==> config.mk <==
export PLATFORM = asap7
export DESIGN_NAME = pipe_stage_reg
export DESIGN_NICKNAME = d
export VERILOG_FILES = /design/src/rtl/pipe_stage_reg.sv
export SDC_FILE = /design/constraint.sdc
export NUM_CORES = 1
export LEC_CHECK = 0
export ABC_AREA = 1
export ABC_CLOCK_PERIOD_IN_PS = 230
export BUFFER_PORTS_ARGS = -buffer_cell BUFx2_ASAP7_75t_R
export CAP_MARGIN = 15
export CORE_MARGIN = 1.2
export CORE_UTILIZATION = 59
export CORNER = BC
export CTS_CLUSTER_DIAMETER = 10
export CTS_CLUSTER_SIZE = 14
export DETAILED_ROUTE_END_ITERATION = 6
export PLACE_DENSITY = 0.82
export SETUP_SLACK_MARGIN = 2.0
export SLEW_MARGIN = 5
export SYNTH_ARGS = -nofsm -noshare
export SYNTH_HDL_FRONTEND = slang
export SYNTH_SLANG_ARGS = --single-unit
==> constraint.sdc <==
# times in ps, capacitances in fF
create_clock -name clk -period 230 [get_ports clk]
set_clock_uncertainty 10 [all_clocks]
set_input_delay 11.5 -clock clk [delete_from_list [all_inputs] [get_ports clk]]
set_output_delay 11.5 -clock clk [all_outputs]
set_load 0.5 [all_outputs]
==> src/rtl/pipe_stage_reg.sv <==
// rtl/pipe_stage_reg.sv - inter-stage pipeline register with valid/ready, stall, flush and optional skid slot
module pipe_stage_reg #(
  parameter int WIDTH = 32,
  parameter bit SKID  = 1'b1
) (
  input  logic             clk,
  input  logic             rst_n,
  input  logic             in_valid,
  output logic             in_ready,
  input  logic [WIDTH-1:0] in_data,
  output logic             out_valid,
  input  logic             out_ready,
  output logic [WIDTH-1:0] out_data,
  input  logic             stall,
  input  logic             flush,
  output logic [1:0]       occupancy
);

  typedef enum logic [1:0] {EMPTY = 2'd0, ONE = 2'd1, TWO = 2'd2} state_t;

  state_t           state;
  logic             skid_valid;
  logic [WIDTH-1:0] skid_data;
  logic             accept;
  logic             take;

  assign take   = out_valid && out_ready && !stall;
  assign accept = in_valid && in_ready;

  // With the skid slot, ready depends only on registered state, breaking the ready chain.
  assign in_ready = SKID ? !skid_valid : (!out_valid || take);

  always_ff @(posedge clk) begin
    if (!rst_n || flush) begin
      state      <= EMPTY;
      out_valid  <= 1'b0;
      out_data   <= '0;
      skid_valid <= 1'b0;
      skid_data  <= '0;
      occupancy  <= 2'd0;
    end else begin
      case (state)
        EMPTY: begin
          if (accept) begin
            state     <= ONE;
            out_valid <= 1'b1;
            out_data  <= in_data;
            occupancy <= 2'd1;
          end
        end
        ONE: begin
          if (accept && take) begin
            out_data <= in_data;
          end else if (accept && SKID) begin
            state      <= TWO;
            skid_valid <= 1'b1;
            skid_data  <= in_data;
            occupancy  <= 2'd2;
          end else if (take) begin
            // Bubble: emptied main slot reads as a NOP.
            state     <= EMPTY;
            out_valid <= 1'b0;
            out_data  <= '0;
            occupancy <= 2'd0;
          end
        end
        TWO: begin
          if (take) begin
            state      <= ONE;
            out_data   <= skid_data;
            skid_valid <= 1'b0;
            skid_data  <= '0;
            occupancy  <= 2'd1;
          end
        end
        default: begin
          state      <= EMPTY;
          out_valid  <= 1'b0;
          out_data   <= '0;
          skid_valid <= 1'b0;
          skid_data  <= '0;
          occupancy  <= 2'd0;
        end
      endcase
    end
  end

endmodule

Word level (Yosys, flattened, before mapping)
Index checks and enable logic that the tools add are counted.
- add/subtract/negate cells: 0
- reductions and logical operators: 13
- eq/ne operators: 11
- bitwise operators: 2
- div/mod/pow operators: 0
- multiply operators: 0
- shift operators: 0
- magnitude comparators: 0
- mux-type cells: 21
- operators with widths (cell ; number):
    2-to-1 mux 32 bit ; 6
    case mux 32 bit (3 select lines) ; 2
    != test 2 bit (second input constant) ; 6
    AND reduction 4 bit ; 3
    2-to-1 mux 2 bit ; 5
    != test 3 bit (second input constant) ; 3
    case mux 1 bit (3 select lines) ; 2
    case mux 2 bit (3 select lines) ; 1
    2-to-1 mux 1 bit ; 5
    AND reduction 5 bit ; 1
    logical AND 1 bit ; 4
    logical NOT 1 bit ; 3
    == test 2 x 1 -> 1 bit (second input constant) ; 1
    == test 2 bit (second input constant) ; 1
    logical NOT 2 bit ; 1
    inverter 1 bit ; 2
    logical OR 1 bit ; 1
- ROM bits: 0
- latch bits: 0
- memories kept: 0
- bits in registers: 68
- RAM bits: 0
- logic and storage cells: 52

Longest topological paths before layout
Gate-level depths: netlist of run 1.
- depth after elaboration: 6
- gate-level depth with buffers: 10

Worst setup path after synthesis of run 1
OpenSTA, ideal clock, no wires.
- path type: register to register
- start point: register state[1]
- end point: register out_data[8]
- arrival time: 178.7 ps
- path slack: 29.4 ps
- setup time: 11.9 ps
- clock period less this slack: 200.6 ps
- path buffers: 2
- data required time: 208.1 ps
- cell stages (with the launch flop): 9
- cells stage by stage: DFFHQNx1 > BUFx6f > NOR2x2 > INVx2 > OAI21x1 > NOR2x2 > BUFx12f > NAND2x2 > AOI21x1
- longest elaborated chain between the ends: 3
- ends and longest elaborated chain (item ; RTL line ; text):
    start, declared ; 21 ; state_t state;
    start signal, assigned ; 35 ; state <= EMPTY;
    start signal, assigned ; 45 ; state <= ONE;
    start signal, assigned ; 55 ; state <= TWO;
    == test 2 x 1 -> 1 bit (tied with other cells) ; 42 ; case (state)
    != test 3 bit (no source line) or != test 2 bit (tied branches) ; -- ;
    AND reduction 4 bit (no source line) ; -- ;
    end signal, assigned ; 47 ; out_data <= in_data;
    end signal, assigned ; 53 ; out_data <= in_data;
    end signal, assigned ; 70 ; out_data <= skid_data;
    end, declared ; 13 ; output logic [WIDTH-1:0] out_data,
Several ways; a longest one is shown, not always the timed one.
A chain may end at the register's enable or synchronous reset.

==> run summary, run 1 <==
status = completed
CP Cell Sequence = INVx8, BUFx3, BUFx2
Slowest cell on crit path = DFFHQNx2
relative slew slack = 74.3%
setup bufs post-CTS = 0
largest net degree at the start of global routing = 34
M3 usage = 18.8%
Worst Path Max Fanout = 24
diode count = 0
Largest stage delay, worst path = 56 ps
Post-route DRC = 0
cell taking the most area after synthesis = DFFHQNx1
register area share after synthesis = 26.2%
unrepaired setup endpoints after global routing = false
syn avg cell area = 0.120 µm²
floorplan core area = 124 µm²
Final #Nets = 782
CTS tree = built
top cells by area, synth = DFFHQNx1, OAI21x1, AOI21x1, NOR2x1, INVx1
maximum vdd drop = 7540 µV
Fin. Hold Viols = 0
# port buffers = 73
M2 usage in global routing = 20.8%
share of the synthesized area in the top cell type = 26.2%
GR Util M4 = 2.30%
pwr dens = 12,600 nW/µm²
Max clock buf depth = 2
proportion of layout cells with a drive suffix above 1 = 28.4%
fin crit period = 217 ps
initial core utilization = 60.9%
die area = 188 µm²
HP Start = in_data[4]
Total GRT Usage = 9.36%
CTS Buf Count = 9
Cell Area, Synth = 75.7 µm²
Final Setup Violations = 0
leak pwr = 51.5 nW
Mapped Cells = 628
setup TNS = 0 ps
Die H = 13.7 µm
Fin Hold WS = 2.11 ps
synthesis-to-layout area growth = 15.6%
first-pass GRT wire length = 2350 µm
Worst-Margin Slew = 82.3 ps
GP Congestion = 0.566
Avg WL per Cell = 1.66 µm
Final ANT Viol Nets = 0
pins over their slew limit = 0
Die Wd = 13.7 µm
worst endpoint data arrival time = 196 ps
crit path from = state[0]$_SDFFE_PP0P_
MaxCap Viol Count = 0
total grt overflow = 0
global route hottest layer = M2
r2r startpoint = state[0]$_SDFFE_PP0P_
# fillers = 663
vias in the first global route = 5,165
number of DRC markers in iteration 0 = 129
CTS clk-pin slew, worst paths = 16 ps
DR pass1 iterations = 4
Synth cell types = 24
Clock Latency Late Sink = 47 ps
HPWL after DPL = 1020 µm
critical path class = flop to output pin
clk root buf = BUFx4
clk sinks = 68
io pins = 74
DR vias = 5,297
Yosys reg bits = 68
total number of H-tree levels = 3
Yosys Warn Count = 1
drt total wl = 1380 µm
CP required = 209 ps
CP Launch Type = flop
worst min-delay path class = input pin to flop
fin crit share = 94.4%
row cnt = 41
Peak Freq = 4610 MHz
DR vias/cell = 6.37
crit end category = output pin
Mapped Nets = 666
metrics by stage:
stage	instances	util [%]	instance area, µm²	power (W)	worst slack [ps]
finish	831	70.4	87.5	0.00110	12.9
global placement	763	65.9	81.9	0.000765	12.6
CTS	831	70.3	87.5	0.00110	7.33
floorplan	628	-	75.7	0.000725	29.4
global route	831	70.4	87.5	0.00113	4.89
detailed placement	763	65.9	81.9	0.000768	9.30
cell usage in the layout (no fill, tap or decap), types with 4 or more instances in the layout:
master / netlist / final
BUFx2: 33 / 128
INVx1: 122 / 121
OAI21x1: 100 / 100
NOR2x1: 90 / 90
AOI21x1: 69 / 69
DFFHQNx1: 68 / 66
NOR3x1: 32 / 32
NAND3x1: 32 / 32
NAND2x2: 31 / 31
NAND2x1: 24 / 24
BUFx3: 1 / 15
BUFx6f: 2 / 11
BUFx4: 0 / 9
INVx2: 3 / 4
cell type report:
class / count / area (µm²) / share of cell area, %
repair buffers: 151 / 12.0 / 13.7
flip-flops and latches: 68 / 19.9 / 22.7
well taps: 82 / 2.39 / 2.73
clock buffers: 16 / 1.72 / 1.97
inverters: 127 / 5.76 / 6.58
multi-input cells: 387 / 45.7 / 52.3
Yosys cell counts, drive strengths merged:
library cell and n:
NAND2 55, AO21 1, BUF 46, DFFHQN 68, NOR3 33, NAND3 32, NOR2 93, OAI21 100
OA21 1, AND2 2, AOI21 69, INV 127, OR4 1
registers in the layout (all words and copies together) (netlist names):
register and cells:
out_data 32, out_valid 1, skid_data 32, skid_valid 1, state 2
routing by layer:
metal / share of wire, % / vias to the layer above / wire (µm)
M6: 0 / 0 / 0
M5: 4.0 / 0 / 55
M2: 38 / 2835 / 525
M4: 8.2 / 49 / 113
M7: 0 / - / 0
M3: 50 / 230 / 686
M1: - / 2183 / -
power by group:
group	internal [W]	total, W	switching [W]	leakage (nW)
combinational	0.000105	0.000303	0.000198	38.9
sequential	0.000461	0.000468	0.00000605	11.3
clock	0.000170	0.000328	0.000158	1.30
total	0.000737	0.00110	0.000361	51.5
final timing paths:
check | cells after the start | slack (ps) | end
setup / recovery | 3 | 13 | occupancy[0]
hold / removal | 6 | 2 | out_data[4]$_SDFFE_PP0P_
hold reg to reg | 1 | 31 | skid_valid$_SDFFE_PP0P_
setup reg to reg | 8 | 15 | out_data[20]$_SDFFE_PP0P_
what timing repair did:
| item | in CTS | in global routing |
|---|---|---|
| resized for setup | 0 | 2 |
| hold buffers | 52 | 0 |
| hold endpoints to repair | 48 | 0 |
| setup endpoints to repair | 0 | 53 |
critical path: cells and delay by family, from the launching register on:
kind | cells | cell delay, ps
flops | 1 | 56
buf+inv | 3 | 78
cell families (layout without fill, tap and decap cells):
logic type,count (synthesis),after routing,share of synthesized area [%]
AND/OR/NAND/NOR,216,216,34.1
buffers and inverters,173,294,13.4
AO/OA/AOI/OAI,171,171,26.3
flip-flops,68,68,26.2
Note: power is estimated with default switching activity, not from simulation.
==> run 2, diff against run 1 <==
CORE_MARGIN = 1   (was 1.2)
==> run 2 against run 1 <==
Against the previous run: worst setup slack got worse by 4.6 ps; design area decreased by 0.18%; clock-buffer cell count down 2; wire length did not move; worst hold slack better by 0.091 ps; clock power is 5% lower; critical endpoint is now out_data[14]$_SDFFE_PP0P_; sequential share of layout area about the same; via count grew 0.81%; combinational power is essentially flat; final cell count shrank 0.12%.
==> run summary, run 2 (synthesis gave the netlist of run 1 again) <==
Reg power frac = 43.2% (was 42.6%)
Total GRT Usage = 9.99% (was 9.36%)
Die Wd = 13.3 µm (was 13.7 µm)
clk sinks = 68 (unchanged)
M3 routed WL = 688 µm (was 686 µm)
clock power share = 28.6% (was 29.8%)
DR pass1 iterations = 4 (unchanged)
CP Cell Sequence = INVx8, NOR2x2, INVx2, OAI21x1, NOR2x2, BUFx6f, NAND2x2, AOI21x1 (was INVx8, BUFx3, BUFx2)
setup bufs post-CTS = 0 (unchanged)
clk root buf = BUFx4 (unchanged)
total number of H-tree levels = 3 (unchanged)
Post-route DRC = 0 (unchanged)
Fin. Hold Viols = 0 (unchanged)
Worst-Margin Slew = 84.9 ps (was 82.3 ps)
WL M2 = 516 µm (was 525 µm)
total grt overflow = 0 (unchanged)
Internal = 0.000719 W (was 0.000737 W)
CTS tree = built (unchanged)
initial core utilization = 60.6% (was 60.9%)
vias in the first global route = 5,041 (was 5,165)
number of DRC markers in iteration 0 = 61 (was 129)
commonest non-fill, non-tap cells in the layout = BUFx2, INVx1, OAI21x1, NOR2x1, AOI21x1 (unchanged)
leak pwr = 51.3 nW (was 51.5 nW)
Final ANT Viol Nets = 0 (unchanged)
Final #Nets = 782 (unchanged)
sw frac = 33.6% (was 32.9%)
critical path class = flop to flop (was flop to output pin)
Worst Path Max Fanout = 16 (was 24)
die area = 178 µm² (was 188 µm²)
largest net degree at the start of global routing = 34 (unchanged)
Final Setup Violations = 0 (unchanged)
post-layout util = 69.9% (was 70.4%)
proportion of layout cells with a drive suffix above 1 = 28.3% (was 28.4%)
fin crit share = 96.4% (was 94.4%)
worst min-delay path class = input pin to flop (unchanged)
first-pass GRT wire length = 2320 µm (was 2350 µm)
placed cell area = 81.9 µm² (unchanged)
final setup margin = 8.29 ps (was 12.9 ps)
worst endpoint data arrival time = 246 ps (was 196 ps)
crit end category = flop (was output pin)
Die H = 13.3 µm (was 13.7 µm)
MaxCap Viol Count = 0 (unchanged)
status = completed (unchanged)
Largest stage delay, worst path = 58 ps (was 56 ps)
Clock Latency Late Sink = 46 ps (was 47 ps)
Peak Freq = 4510 MHz (was 4610 MHz)
Max clock buf depth = 2 (unchanged)
CP Launch Type = flop (unchanged)
io pins = 74 (unchanged)
GP Congestion = 0.534 (was 0.566)
Slowest cell on crit path = DFFHQNx2 (unchanged)
diode count = 0 (unchanged)
combinational share of power = 28.2% (was 27.6%)
Critical Path Most Common Cell = NOR2x2
synthesis-to-layout area growth = 15.4% (was 15.6%)
pwr dens = 12,400 nW/µm² (was 12,600 nW/µm²)
fin crit period = 222 ps (was 217 ps)
setup TNS = 0 ps (unchanged)
CTS clk-pin slew, worst paths = 17 ps (was 16 ps)
floorplan core area = 125 µm² (was 124 µm²)
NetSw = 0.000363 W (was 0.000361 W)
Avg WL per Cell = 1.66 µm (about the same)
CTS Buf Count = 9 (unchanged)
commonest non-fill, non-tap cell in the layout = BUFx2 (unchanged)
largest registers = out_data: 32 flops, skid_data: 32 flops, state: 2 flops (unchanged)
depth of the worst register-to-register path = 8 (unchanged)
maximum vdd drop = 6920 µV (was 7540 µV)
M4 WL = 121 µm (was 113 µm)
pre-CTS setup slack = 5.27 ps (was 9.30 ps)
pins over their slew limit = 0 (unchanged)
DR vias = 5,340 (was 5,297)
DR vias/cell = 6.43 (was 6.37)
unrepaired setup endpoints after global routing = false (unchanged)
drt total wl = 1380 µm (unchanged)
CP required = 254 ps (was 209 ps)
# fillers = 629 (was 663)
relative slew slack = 73.5% (was 74.3%)
HPWL after DPL = 966 µm (was 1020 µm)
row cnt = 41 (unchanged)
post-route design area = 87.3 µm² (was 87.5 µm²)
hold path depth = 6 (unchanged)
total power = 0.00108 W (was 0.00110 W)
# port buffers = 73 (unchanged)
run 2: cell type report:
cell class / instances / area (µm²) / area share [%]
Clock buffer: 14 / 1.49 / 1.70
Clock inverter: 1 / 0.0729 / 0.0835
Inverter: 127 / 5.76 / 6.60
Multi-Input combinational cell: 387 / 45.7 / 52.4
Sequential cell: 68 / 19.9 / 22.7
Tap cell: 82 / 2.39 / 2.74
Timing Repair Buffer: 151 / 12.0 / 13.8
run 2: repair_timing:
| action | CTS | global route |
|---|---|---|
| setup endpoints to repair | 0 | 44 |
| gates resized for setup | 0 | 2 |
| hold buffers | 52 | 0 |
| hold endpoints to repair | 49 | 0 |
run 2: worst paths after layout:
| check | from | to | slack (ps) |
|---|---|---|---|
| worst max-delay path | state[0]$_SDFFE_PP0P_ | out_data[14]$_SDFFE_PP0P_ | 8 |
| worst max register to register | state[0]$_SDFFE_PP0P_ | out_data[14]$_SDFFE_PP0P_ | 8 |
| worst min register to register | skid_valid$_SDFFE_PP0P_ | skid_valid$_SDFFE_PP0P_ | 31 |
| worst min-delay path | in_data[29] | out_data[29]$_SDFFE_PP0P_ | 2 |
run 2: layer usage:
| layer | track usage (%) | up-vias | part of all wire [%] |
|---|---|---|---|
| M7 | 0 | - | 0.072 |
| M6 | 0 | 2 | 0 |
| M5 | 3.69 | 2 | 3.8 |
| M4 | 2.35 | 48 | 8.8 |
| M3 | 20.3 | 272 | 50 |
| M2 | 22.4 | 2834 | 37 |
| M1 | - | 2182 | - |
run 2: worst max-delay path: cells and delay by family (launching register included):
| kind | cells | cell delay (ps) |
|---|---|---|
| compound gates | 2 | 23 |
| buf+inv | 3 | 55 |
| flops | 1 | 58 |
| simple gates | 3 | 51 |
run 2: power groups by stage:
stage / Sequential [W] / Clock, W / Combinational [W]
floorplan: 0.000482 / 0 / 0.000243
global placement: 0.000483 / 0 / 0.000283
detailed placement: 0.000484 / 0 / 0.000286
CTS: 0.000468 / 0.000313 / 0.000306
global route: 0.000468 / 0.000326 / 0.000318
finish: 0.000468 / 0.000310 / 0.000305
run 2: stage by stage:
stage	hold slack [ps]	instances
4_1_cts	1.04	830
2_1_floorplan	9.84	628
6_report	2.20	830
5_1_grt	1.02	830
3_5_place_dp	28.8	763
3_3_place_gp	28.5	763
==> run 3, diff against run 2 <==
REMOVE_ABC_BUFFERS = 1   (was not set)
==> run 3 against run 2 <==
Against the previous run: worst setup slack improved by 2.4 ps; power is 2.9% higher; wire length shrank 3.3%; register-to-register slack better by 2 ps; first-iteration DRC count decreased by 34%; worst hold slack got worse by 0.34 ps; non-clock buffer count up 8; die area did not move; final cell count increased by 1.1%.
==> run summary, run 3 (synthesis gave the netlist of run 1 again) <==
CTS Buf Count = 9 (unchanged)
status = completed (unchanged)
io pins = 74 (unchanged)
pins over their slew limit = 0 (unchanged)
CP Launch Type = flop (unchanged)
proportion of layout cells with a drive suffix above 1 = 29.2% (was 28.3%)
# port buffers = 73 (unchanged)
Reg power frac = 42.0% (was 43.2%)
sw frac = 32.5% (was 33.6%)
worst min-delay path class = input pin to flop (unchanged)
CP required = 263 ps (was 254 ps)
GP Congestion = 0.530 (was 0.534)
clk root buf = BUFx4 (unchanged)
row cnt = 41 (unchanged)
clk sinks = 68 (unchanged)
drt total wl = 1330 µm (was 1380 µm)
Worst-Margin Slew = 122 ps (was 84.9 ps)
die area = 178 µm² (unchanged)
Clock Latency Late Sink = 47 ps (was 46 ps)
number of DRC markers in iteration 0 = 40 (was 61)
Final ANT Viol Nets = 0 (unchanged)
maximum vdd drop = 9250 µV (was 6920 µV)
fin crit share = 95.3% (was 96.4%)
vias in the first global route = 5,191 (was 5,041)
Avg WL per Cell = 1.59 µm (was 1.66 µm)
pre-CTS setup slack = 8.28 ps (was 5.27 ps)
synthesis-to-layout area growth = 16.5% (was 15.4%)
largest registers = out_data: 32 flops, skid_data: 32 flops, state: 2 flops (unchanged)
CTS tree = built (unchanged)
critical path class = flop to flop (unchanged)
worst endpoint data arrival time = 253 ps (was 246 ps)
total grt overflow = 0 (unchanged)
unrepaired setup endpoints after global routing = false (unchanged)
Total GRT Usage = 9.82% (was 9.99%)
Worst Path Max Fanout = 15 (was 16)
crit end category = flop (unchanged)
Post-route DRC = 0 (unchanged)
pwr dens = 12,600 nW/µm² (was 12,400 nW/µm²)
DR vias/cell = 6.22 (was 6.43)
commonest non-fill, non-tap cell in the layout = BUFx2 (unchanged)
combinational share of power = 27.3% (was 28.2%)
diode count = 0 (unchanged)
Internal = 0.000752 W (was 0.000719 W)
HPWL after DPL = 981 µm (was 966 µm)
Fin. Hold Viols = 0 (unchanged)
relative slew slack = 61.9% (was 73.5%)
largest net degree at the start of global routing = 34 (unchanged)
leak pwr = 52.1 nW (was 51.3 nW)
Final Setup Violations = 0 (unchanged)
NetSw = 0.000362 W (was 0.000363 W)
R2R setup slack = 11 ps (was 8 ps)
Final #Nets = 790 (was 782)
final setup margin = 10.7 ps (was 8.29 ps)
Die H = 13.3 µm (unchanged)
floorplan core area = 125 µm² (unchanged)
fin crit period = 219 ps (was 222 ps)
CTS clk-pin slew, worst paths = 16 ps (was 17 ps)
clock power share = 30.7% (was 28.6%)
total number of H-tree levels = 3 (unchanged)
DR vias = 5,221 (was 5,340)
initial core utilization = 60.6% (unchanged)
first-pass GRT wire length = 2290 µm (was 2320 µm)
DR pass1 iterations = 3 (was 4)
Die Wd = 13.3 µm (unchanged)
MaxCap Viol Count = 0 (unchanged)
Peak Freq = 4560 MHz (was 4510 MHz)
# fillers = 629 (unchanged)
setup bufs post-CTS = 0 (unchanged)
setup TNS = 0 ps (unchanged)
total power = 0.00111 W (was 0.00108 W)
Fin Hold WS = 1.86 ps (was 2.20 ps)
commonest non-fill, non-tap cells in the layout = BUFx2, INVx1, OAI21x1, NOR2x1, AOI21x1 (unchanged)
Max clock buf depth = 2 (unchanged)
run 3: critical path, stage by stage, from the launching register on:
cell      delay, ps
DFFHQNx2         60
INVx8            19
NAND2x2          16
INVx2            10
OAI21x1          14
BUFx3            33
NAND3x1          21
BUFx2            18
AOI21x1           7
run 3: timing repair:
action                                 CTS  global route
resized for setup                        0             1
hold buffers                            57             0
setup endpoints to repair                0             1
endpoints found under the hold margin   47             0
run 3: power by group through the flow:
stage / clock (W) / sequential [W] / combinational (W)
final: 0.000342 / 0.000468 / 0.000304
after global routing: 0.000357 / 0.000468 / 0.000318
after CTS: 0.000345 / 0.000468 / 0.000305
after detailed placement: 0 / 0.000484 / 0.000284
after global placement: 0 / 0.000483 / 0.000281
after floorplan: 0 / 0.000485 / 0.000231
run 3: final cells by class:
type,count,area [µm²],area share [%]
clock buffers,16,1.79,2.03
inverters,127,5.74,6.52
well taps,82,2.39,2.71
repair buffers,159,12.7,14.4
flip-flops and latches,68,19.9,22.5
multi-input cells,387,45.7,51.9
run 3: metal layers:
metal | global-route usage [%] | vias to the layer above | wire length (µm)
M1 | - | 2199 | -
M2 | 20.2 | 2745 | 465
M3 | 21.3 | 223 | 697
M4 | 2.46 | 54 | 115
M5 | 3.71 | 0 | 56
M6 | 0 | 0 | 0
M7 | 0 | - | 0
run 3: worst paths after layout:
kind                            from                   endpoint  cells past startpoint
min                      in_data[29]  out_data[29]$_SDFFE_PP0P_                      6
max reg2reg    state[0]$_SDFFE_PP0P_  skid_data[1]$_SDFFE_PP0P_                      8
max            state[0]$_SDFFE_PP0P_  skid_data[1]$_SDFFE_PP0P_                      8
min reg2reg  skid_valid$_SDFFE_PP0P_    skid_valid$_SDFFE_PP0P_                      1
run 3: metrics by stage:
| stage | instances | util (%) | area [µm²] |
|---|---|---|---|
| floorplan | 582 | - | 71.3 |
| global placement | 766 | 65.8 | 82.2 |
| detailed placement | 766 | 65.8 | 82.2 |
| finish | 839 | 70.6 | 88.2 |
| CTS | 839 | 70.6 | 88.2 |
| global route | 839 | 70.6 | 88.2 |
